### src/rtl/pe_mac_sat.sv
// Systolic processing element: registered A/B pass-through, saturating MAC
// accumulator, and a counter-driven drain that emits the quantised result
// followed by POS upstream results along the drain daisy chain.
module pe_mac_sat #(
    parameter int unsigned DATA_W    = 16,
    parameter int unsigned ACC_W     = 40,
    parameter int unsigned OUT_W     = 16,
    parameter int unsigned FRAC_BITS = 8,
    parameter int unsigned SIGNED    = 1,
    parameter int unsigned POS       = 0
) (
    input  logic              clk,
    input  logic              reset_n,
    input  logic [DATA_W-1:0] a_i,
    input  logic              a_valid_i,
    input  logic [DATA_W-1:0] b_i,
    input  logic              b_valid_i,
    output logic [DATA_W-1:0] a_o,
    output logic              a_valid_o,
    output logic [DATA_W-1:0] b_o,
    output logic              b_valid_o,
    input  logic              clear_i,
    input  logic              drain_start_i,
    input  logic [OUT_W-1:0]  d_i,
    input  logic              d_valid_i,
    output logic [OUT_W-1:0]  d_o,
    output logic              d_valid_o,
    output logic              busy_o,
    output logic              ovf_o
);

    localparam int unsigned PROD_W    = 2 * DATA_W;
    localparam int unsigned EXT_W     = ACC_W + 2;
    localparam int unsigned CNT_W     = 8;
    localparam bit          IS_SIGNED = (SIGNED != 0);

    // Clamp bounds and rounding constant, all in the sign-safe EXT_W domain
    localparam logic [EXT_W-1:0] ONE     = EXT_W'(1);
    localparam logic [EXT_W-1:0] ACC_HI  = IS_SIGNED ? ((ONE << (ACC_W - 1)) - ONE)
                                                     : ((ONE << ACC_W) - ONE);
    localparam logic [EXT_W-1:0] ACC_LO  = IS_SIGNED ? ~((ONE << (ACC_W - 1)) - ONE) : '0;
    localparam logic [EXT_W-1:0] OUT_HI  = IS_SIGNED ? ((ONE << (OUT_W - 1)) - ONE)
                                                     : ((ONE << OUT_W) - ONE);
    localparam logic [EXT_W-1:0] OUT_LO  = IS_SIGNED ? ~((ONE << (OUT_W - 1)) - ONE) : '0;
    localparam logic [EXT_W-1:0] ROUND_C = (FRAC_BITS > 0)
                                         ? (ONE << ((FRAC_BITS > 0) ? (FRAC_BITS - 1) : 0))
                                         : '0;

    typedef enum logic {
        ST_ACC   = 1'b0,
        ST_DRAIN = 1'b1
    } state_t;

    state_t             r_state;
    state_t             w_state_next;
    logic [CNT_W-1:0]   r_cnt;
    logic [CNT_W-1:0]   w_cnt_next;
    logic [ACC_W-1:0]   r_acc;
    logic [ACC_W-1:0]   w_acc_next;
    logic               r_ovf;
    logic               w_ovf_next;
    logic [DATA_W-1:0]  r_a;
    logic [DATA_W-1:0]  r_b;
    logic               r_av;
    logic               r_bv;
    logic [OUT_W-1:0]   r_d;
    logic [OUT_W-1:0]   w_d_next;
    logic [OUT_W-1:0]   w_q;
    logic               r_dv;
    logic               w_dv_next;
    logic               r_busy;
    logic [PROD_W-1:0]  w_a_x;
    logic [PROD_W-1:0]  w_b_x;
    logic [PROD_W-1:0]  w_prod;
    logic [EXT_W-1:0]   w_prod_x;
    logic [EXT_W-1:0]   w_acc_x;
    logic [EXT_W-1:0]   w_sum;
    logic [EXT_W-1:0]   w_rnd_x;
    logic [EXT_W-1:0]   w_shr;
    logic               w_mac;
    logic               w_capture;

    // Operands extended to full product width so one multiplier serves both signednesses
    assign w_a_x    = {{DATA_W{IS_SIGNED & a_i[DATA_W-1]}}, a_i};
    assign w_b_x    = {{DATA_W{IS_SIGNED & b_i[DATA_W-1]}}, b_i};
    assign w_prod   = w_a_x * w_b_x;
    assign w_prod_x = {{(EXT_W - PROD_W){IS_SIGNED & w_prod[PROD_W-1]}}, w_prod};
    assign w_acc_x  = {{2{IS_SIGNED & r_acc[ACC_W-1]}}, r_acc};
    assign w_sum    = w_acc_x + w_prod_x;
    assign w_mac    = a_valid_i & b_valid_i;
    assign w_capture = (r_state == ST_ACC) & drain_start_i;

    // Next accumulator value: clear/MAC with saturation, frozen while draining
    always_comb begin
        w_acc_next = r_acc;
        w_ovf_next = r_ovf;
        if (r_state == ST_ACC) begin
            if (clear_i) begin
                w_acc_next = w_mac ? ACC_W'(w_prod_x) : '0;
                w_ovf_next = 1'b0;
            end else if (w_mac) begin
                if ($signed(w_sum) > $signed(ACC_HI)) begin
                    w_acc_next = ACC_W'(ACC_HI);
                    w_ovf_next = 1'b1;
                end else if ($signed(w_sum) < $signed(ACC_LO)) begin
                    w_acc_next = ACC_W'(ACC_LO);
                    w_ovf_next = 1'b1;
                end else begin
                    w_acc_next = ACC_W'(w_sum);
                end
            end
        end
    end

    // Round-half-up, scale down and clamp the captured value to OUT_W
    assign w_rnd_x = {{2{IS_SIGNED & w_acc_next[ACC_W-1]}}, w_acc_next} + ROUND_C;
    assign w_shr   = EXT_W'($signed(w_rnd_x) >>> FRAC_BITS);

    // Output-range saturation of the quantised result
    always_comb begin
        w_q = OUT_W'(w_shr);
        if ($signed(w_shr) > $signed(OUT_HI)) begin
            w_q = OUT_W'(OUT_HI);
        end else if ($signed(w_shr) < $signed(OUT_LO)) begin
            w_q = OUT_W'(OUT_LO);
        end
    end

    // Drain FSM next state, beat counter and drain-chain output
    always_comb begin
        w_state_next = r_state;
        w_cnt_next   = r_cnt;
        w_d_next     = '0;
        w_dv_next    = 1'b0;
        case (r_state)
            ST_ACC: begin
                if (drain_start_i) begin
                    w_state_next = ST_DRAIN;
                    w_cnt_next   = CNT_W'(POS);
                    w_d_next     = w_q;
                    w_dv_next    = 1'b1;
                end
            end
            ST_DRAIN: begin
                w_d_next  = d_i;
                w_dv_next = d_valid_i;
                if (r_cnt == '0) begin
                    w_state_next = ST_ACC;
                end else if (d_valid_i) begin
                    w_cnt_next = r_cnt - CNT_W'(1);
                    if (r_cnt == CNT_W'(1)) begin
                        w_state_next = ST_ACC;
                    end
                end
            end
            default: begin
                w_state_next = ST_ACC;
            end
        endcase
    end

    // Operand pass-through to right/bottom neighbours, active in every state
    always_ff @(posedge clk or negedge reset_n) begin
        if (!reset_n) begin
            r_a  <= '0;
            r_av <= 1'b0;
            r_b  <= '0;
            r_bv <= 1'b0;
        end else begin
            r_a  <= a_i;
            r_av <= a_valid_i;
            r_b  <= b_i;
            r_bv <= b_valid_i;
        end
    end

    // Accumulator and sticky overflow; capture empties the accumulator
    always_ff @(posedge clk or negedge reset_n) begin
        if (!reset_n) begin
            r_acc <= '0;
            r_ovf <= 1'b0;
        end else begin
            r_acc <= w_capture ? '0 : w_acc_next;
            r_ovf <= w_ovf_next;
        end
    end

    // FSM state register with registered drain outputs and busy flag
    always_ff @(posedge clk or negedge reset_n) begin
        if (!reset_n) begin
            r_state <= ST_ACC;
            r_cnt   <= '0;
            r_d     <= '0;
            r_dv    <= 1'b0;
            r_busy  <= 1'b0;
        end else begin
            r_state <= w_state_next;
            r_cnt   <= w_cnt_next;
            r_d     <= w_d_next;
            r_dv    <= w_dv_next;
            r_busy  <= (w_state_next == ST_DRAIN);
        end
    end

    assign a_o       = r_a;
    assign a_valid_o = r_av;
    assign b_o       = r_b;
    assign b_valid_o = r_bv;
    assign d_o       = r_d;
    assign d_valid_o = r_dv;
    assign busy_o    = r_busy;
    assign ovf_o     = r_ovf;

endmodule

### config.mk
export PLATFORM = ihp-sg13g2
export DESIGN_NAME = pe_mac_sat
export DESIGN_NICKNAME = d
export VERILOG_FILES = /design/src/rtl/pe_mac_sat.sv
export SDC_FILE = /design/constraint.sdc
export NUM_CORES = 1
export LEC_CHECK = 0
export ABC_AREA = 1
export ABC_CLOCK_PERIOD_IN_PS = 17400
export BUFFER_PORTS_ARGS = -buffer_cell sg13g2_buf_2
export CORE_ASPECT_RATIO = 2
export CORE_UTILIZATION = 70
export CTS_CLUSTER_SIZE = 8
export DETAILED_ROUTE_END_ITERATION = 8
export PLACE_DENSITY = 0.95
export SLEW_MARGIN = 25
export SYNTH_ARGS = -nofsm -noshare
export SYNTH_HDL_FRONTEND = slang
export SYNTH_SLANG_ARGS = --single-unit
export TNS_END_PERCENT = 10
### constraint.sdc
create_clock -name clk -period 17.4 [get_ports clk]
set_input_delay 0.87 -clock clk [delete_from_list [all_inputs] [get_ports clk]]
set_output_delay 0.87 -clock clk [all_outputs]
set_load 0.05 [all_outputs]
==> flow_summary.ini, run 1 <==
[status]
status = finished with violations
violations = max-fanout violations

[final_layout]
area_growth_pct = -0.4691
layoutNonFillerInstCount = 3124
diodes = 0
fin_nets = 3170
multi_input_area_um2 = 24770
final_util_pct = 70.63
fillers = 2335
final-seq-area_um2 = 4948
drive_gt1_share_pct = 12.80

[global_routing]
grt_pass1_vias = 17610
grt_max_degree = 17
grt_usage_pct = 13.81
grt_antenna_before_repair = 1
grt.overflow.total = 0
grt_pass1_wl_mm = 111.2

[sta]
finalHoldViolCount = 0
setup_viol = 0
finClkSkew_ns = 0.01450
drv_fanout = 1
max_slew_margin_pct = 82.59
min_period_ns = 8.954
hold_slack_ns = 0.2941
rsz0062_at_grt = false
fin_setup_tns_ns = 0
max_freq_ghz = 0.1117
post-route-period-util_pct = 51.46
slew_viol_final = 0
worstMarginPinSlew_ns = 0.4365

[clocking]
cts_tree = done
clkLatencyLatePin_ns = 0.23
clockRootBuffer = buf_16
cts-hold-fix-buffers = 0
clk_path_buf_depth = 2
postCtsSetupBuffers = 0
cts_made_buffers = 17
htree_levels = 4
clk_pin_slew_ns = 0.03
clock_sinks = 101
post_cts_resized = 0

[job]
drv_cap = 0

[synthesis]
synthDistinctLibCells = 38
yosysTopAreaCell = dfrbpq_1
synth-seq-area-share_pct = 14.38
ys_warn_count = 1
synth_area_leaders = dfrbpq_1, xnor2_1, nand2_1, xor2_1, nand2_2
ys_dominant_reg_cell = dfrbpq_1
synth_commonest_cells = nand2_1, xnor2_1, inv_1
synth.top_cell.area_share_pct = 14.38
synth_area_um2 = 34420
synth.avg_cell_area_um2 = 11.42
syn-num-nets = 3069
syn_inst = 3014
ys_ff_latch = 101
yosysMostFrequentCell = nand2_1

[die]
die_h_um = 348.6
die_x_um = 191.8
core_area_um2 = 48500
top_level_ports = 108
tap_cells = 0
rows = 82
start_util_pct = 70.97
die_area_um2 = 66860

[placement]
finalWeightedCongestion = 0.5393
place_hpwl_mm = 59.10
place_inst = 3096
port_buffers = 107

[setup_path]
slowest_stage = nand4_1
crit_arrival_ns = 9.06
worstReg2RegStart = r_acc[0]$_DFFE_PN0P_
crit_type = input port to flop
cp_slowest_stage_delay_ns = 0.29
rr_endpoint = d_o[4]$_DFF_PN0_
rrSetupSlack_ns = 10.17
crit_fanout = 8
end_kind = flop
path_common_cell = nand2_2
cp.required_ns = 17.51
cp-start-kind = input port
ff2ff_path_depth = 59

[route]
drcViolationCount = 0
totalWireLength_mm = 69.64
dr_total_vias = 19570
ant_nets = 0
via_per_inst = 6.263
drt_iter0_markers = 1647
wl_per_cell_um = 22.29
dr.pass1.iters = 5

[min_path]
min_path_cells = 2
hp-class = flop to flop
hp-start = ovf_o$_DFFE_PN0P_
holdPathEnd = ovf_o$_DFFE_PN0P_
## stage by stage
step	setup WS (ns)	cell area, µm²
floorplan	10.55	34420
global placement	9.026	33430
detailed placement	8.533	33430
CTS	8.648	34260
global route	7.803	34260
finish	8.446	34260
## worst max-delay path by stage
stage / start / slack, ns / depth (start not counted) / to
final: a_i[5] / 8.45 / 64 / d_o[4]$_DFF_PN0_
after global routing: a_i[2] / 7.80 / 64 / d_o[3]$_DFF_PN0_
after CTS: a_i[5] / 8.65 / 64 / d_o[4]$_DFF_PN0_
after detailed placement: a_i[5] / 8.53 / 64 / d_o[2]$_DFF_PN0_
after global placement: a_i[3] / 9.03 / 68 / d_o[4]$_DFF_PN0_
after floorplan: a_i[0] / 10.55 / 62 / d_o[14]$_DFF_PN0_
## worst max-delay path, delay by kind of cell
| family | cells | cell delay (ns) |
|---|---|---|
| AND/OR/NAND/NOR | 43 | 4.52 |
| XOR/XNOR | 12 | 2.04 |
| buffers and inverters | 7 | 1.27 |
| AO/OA/AOI/OAI | 2 | 0.38 |
## per-layer routing
metal   GRT usage [%]  wire length [µm]  part of all wire (%)
Metal3          14.55             21030                    30
Metal2          38.69             36980                    53
Metal5        0.01593                52                 0.075
Metal4          4.888             11590                    17
## cells by family (layout without fill, tap and decap cells)
| family | count (synthesis) | count (layout) | synth area share (%) |
|---|---|---|---|
| AOI/OAI and AO/OA | 492 | 492 | 14.12 |
| xor gates and xnor gates | 546 | 546 | 23.03 |
| buffers and inverters | 467 | 577 | 13.67 |
| DFF | 101 | 101 | 14.38 |
| and+or+nand+nor | 1408 | 1408 | 34.80 |
## registers in the layout, indices dropped and copies added, names as in the netlist
register	cells
d_o	16
b_o	16
r_acc	40
a_o	16
ovf_o	1
d_valid_o	1
busy_o	1
a_valid_o	1
b_valid_o	1
r_cnt	8
## final cells by class
class                   instances  area share, %
clock inverters                11         0.1748
flip-flops and latches        101          14.44
multi-input cells            2446          72.29
clock buffers                  17          2.251
repair buffers                234          5.524
inverters                     315          5.317
## placed cells by master (no fill, tap or decap), drive strengths merged
| master | instances |
|---|---|
| nand3 | 146 |
| buf | 251 |
| and4 | 1 |
| and2 | 92 |
| nand4 | 9 |
| nand2b | 92 |
| a21oi | 235 |
| xnor2 | 305 |
| nor2 | 263 |
| nor3 | 24 |
| a21o | 69 |
| inv | 326 |
| a22oi | 31 |
| nand2 | 687 |
| nor4 | 1 |
| nor2b | 76 |
| xor2 | 241 |
| a221oi | 1 |
| nand3b | 12 |
| dfrbpq | 101 |
| o21ai | 156 |
| or3 | 1 |
| or2 | 4 |
Power of run 1 is not shown: default switching activity piles up to over one toggle a cycle in this logic, so the estimate is an artifact.
==> inputs of run 2 (changes only) <==
--- a/config.mk
+++ b/config.mk
@@ -6,13 +6,13 @@
 export NUM_CORES = 1
 export LEC_CHECK = 0
 export ABC_AREA = 1
-export ABC_CLOCK_PERIOD_IN_PS = 17400
+export ABC_CLOCK_PERIOD_IN_PS = 8850
 export BUFFER_PORTS_ARGS = -buffer_cell sg13g2_buf_2
 export CORE_ASPECT_RATIO = 2
-export CORE_UTILIZATION = 70
+export CORE_UTILIZATION = 66
 export CTS_CLUSTER_SIZE = 8
 export DETAILED_ROUTE_END_ITERATION = 8
-export PLACE_DENSITY = 0.95
+export PLACE_DENSITY = 0.93
 export SLEW_MARGIN = 25
 export SYNTH_ARGS = -nofsm -noshare
 export SYNTH_HDL_FRONTEND = slang
==> constraint.sdc (replaced) <==
create_clock -name clk -period 8.85 [get_ports clk]
set_input_delay 0.4425 -clock clk [delete_from_list [all_inputs] [get_ports clk]]
set_output_delay 0.4425 -clock clk [all_outputs]
set_load 0.05 [all_outputs]
==> run 2 against run 1 <==
Effect of this change:
- die area up 5.2%
- sequential share of layout area about the same
- the run still ends with max-fanout violations unresolved
- routed wire length decreased by 1.3%
- critical path depth rose by 4
- critical path type unchanged
- via count up 0.11%
- final cell count up 0.26%
- clock skew is 0.0036 ns higher
- first-iteration DRC count up 12%
- hold slack better by 0.011 ns
==> flow_summary.ini, run 2 (synthesis results as in run 1) <==
[route]
totalWireLength_mm = 68.72
ant_nets = 0
dr_total_vias = 19590
routed-wl-metal3_mm = 20.95
wl_per_cell_um = 21.94
wl_metal2_mm = 36.39
dr.pass1.iters = 7
drcViolationCount = 0
via_per_inst = 6.254
drt_iter0_markers = 1839
dr_wl_metal4_mm = 11.25

[status]
violations = max-fanout violations
status = finished with violations

[sta]
min_period_ns = 8.222
max_freq_ghz = 0.1216
worstMarginPinSlew_ns = 0.4841
drv_fanout = 3
post-route-period-util_pct = 92.91
finClkSkew_ns = 0.01811
slew_viol_final = 0
setup_viol = 0
hold_slack_ns = 0.3049
max_slew_margin_pct = 80.69
finalHoldViolCount = 0

[die]
die_h_um = 358.0
start_util_pct = 66.62
die_x_um = 196.5
top_level_ports = 108
rows = 85
core_area_um2 = 51670
die_area_um2 = 70330
tap_cells = 0

[clocking]
cts-hold-fix-buffers = 0
htree_levels = 4
clk_pin_slew_ns = 0.03
clockRootBuffer = buf_16
clk_path_buf_depth = 2
cts_tree = done
cts_made_buffers = 17
clock_sinks = 101
clkLatencyLatePin_ns = 0.23

[min_path]
hp-class = flop to flop

[setup_path]
crit_type = input port to flop
slowest_stage = nand4_1
crit_fanout = 8
end_kind = flop
cp.required_ns = 8.95
cp_slowest_stage_delay_ns = 0.27
crit_arrival_ns = 8.32
cp-start-kind = input port
path_common_cell = nand2_2

[global_routing]
grt_max_degree = 17
grt_pass1_wl_mm = 110.1
grt.overflow.total = 0
grt_pass1_vias = 17510
grt_usage_pct = 12.96
grt_antenna_before_repair = 0

[final_layout]
drive_gt1_share_pct = 12.88
fin_nets = 3176
fillers = 2664
final-seq-area_um2 = 4948
design_area_um2 = 34320
multi_input_area_um2 = 24770
largest-register = r_acc
mostFrequentLayoutCells = nand2_1, xnor2_1, inv_1
largest_register_ffs = 40
final_common_cell = nand2_1
area_growth_pct = -0.2951

[placement]
finalWeightedCongestion = 0.5010
port_buffers = 107
placed_cell_area_um2 = 33440
place_hpwl_mm = 58.65

[job]
drv_cap = 0
-- run 2: cell types whose count changed in the layout (fill, tap and decap cells not counted), sizes merged --
cell | before | now
buf | 251 | 257
antennanp | 0 | 2
-- run 2: path summary, 6_finish.rpt --
check / slack [ns] / end / cells past startpoint / from
setup / recovery: 0.63 / d_o[1]$_DFF_PN0_ / 68 / a_i[3]
hold / removal: 0.30 / r_acc[4]$_DFFE_PN0P_ / 2 / r_acc[4]$_DFFE_PN0P_
setup reg to reg: 1.94 / d_o[1]$_DFF_PN0_ / 61 / r_acc[0]$_DFFE_PN0P_
hold reg to reg: 0.30 / r_acc[4]$_DFFE_PN0P_ / 2 / r_acc[4]$_DFFE_PN0P_
max in group asynchronous: 7.19 / a_o[5]$_DFF_PN0_ / 6 / reset_n
min in group asynchronous: 0.44 / a_o[13]$_DFF_PN0_ / 1 / reset_n
-- run 2: stage by stage --
step	util, %	setup TNS [ns]	cells	setup slack, ns
CTS	66.34	0	3126	0.6553
finish	66.43	0	3132	0.6279
floorplan	-	0	3014	2.429
detailed placement	64.73	0	3098	0.4421
global placement	64.73	0	3098	0.9138
global route	66.41	-0.3309	3130	-0.07149
-- run 2: area by class of cell --
cell class                      instances  area share [%]
Antenna cell                            2         0.03172
Clock buffer                           17           2.247
Clock inverter                         11          0.1745
Inverter                              315           5.308
Multi-Input combinational cell       2446           72.17
Sequential cell                       101           14.42
Timing Repair Buffer                  240           5.657
-- run 2: layer usage --
metal	part of all wire, %	GRT usage (%)
Metal4	16	3.613
Metal3	30	13.76
Metal2	53	37.71
Metal5	0.19	0
-- run 2: worst max-delay path: cells and delay by family --
family | cells | cell delay (ns)
AOI/OAI and AO/OA | 1 | 0.18
xor gates and xnor gates | 10 | 1.66
buffers and inverters | 10 | 1.47
and+or+nand+nor | 47 | 4.58
-- run 2: what timing repair did --
item	CTS	global route
resized for setup	0	1
setup buffers	0	4
setup endpoints to repair	0	8
Power of run 2 is left out for the same reason.
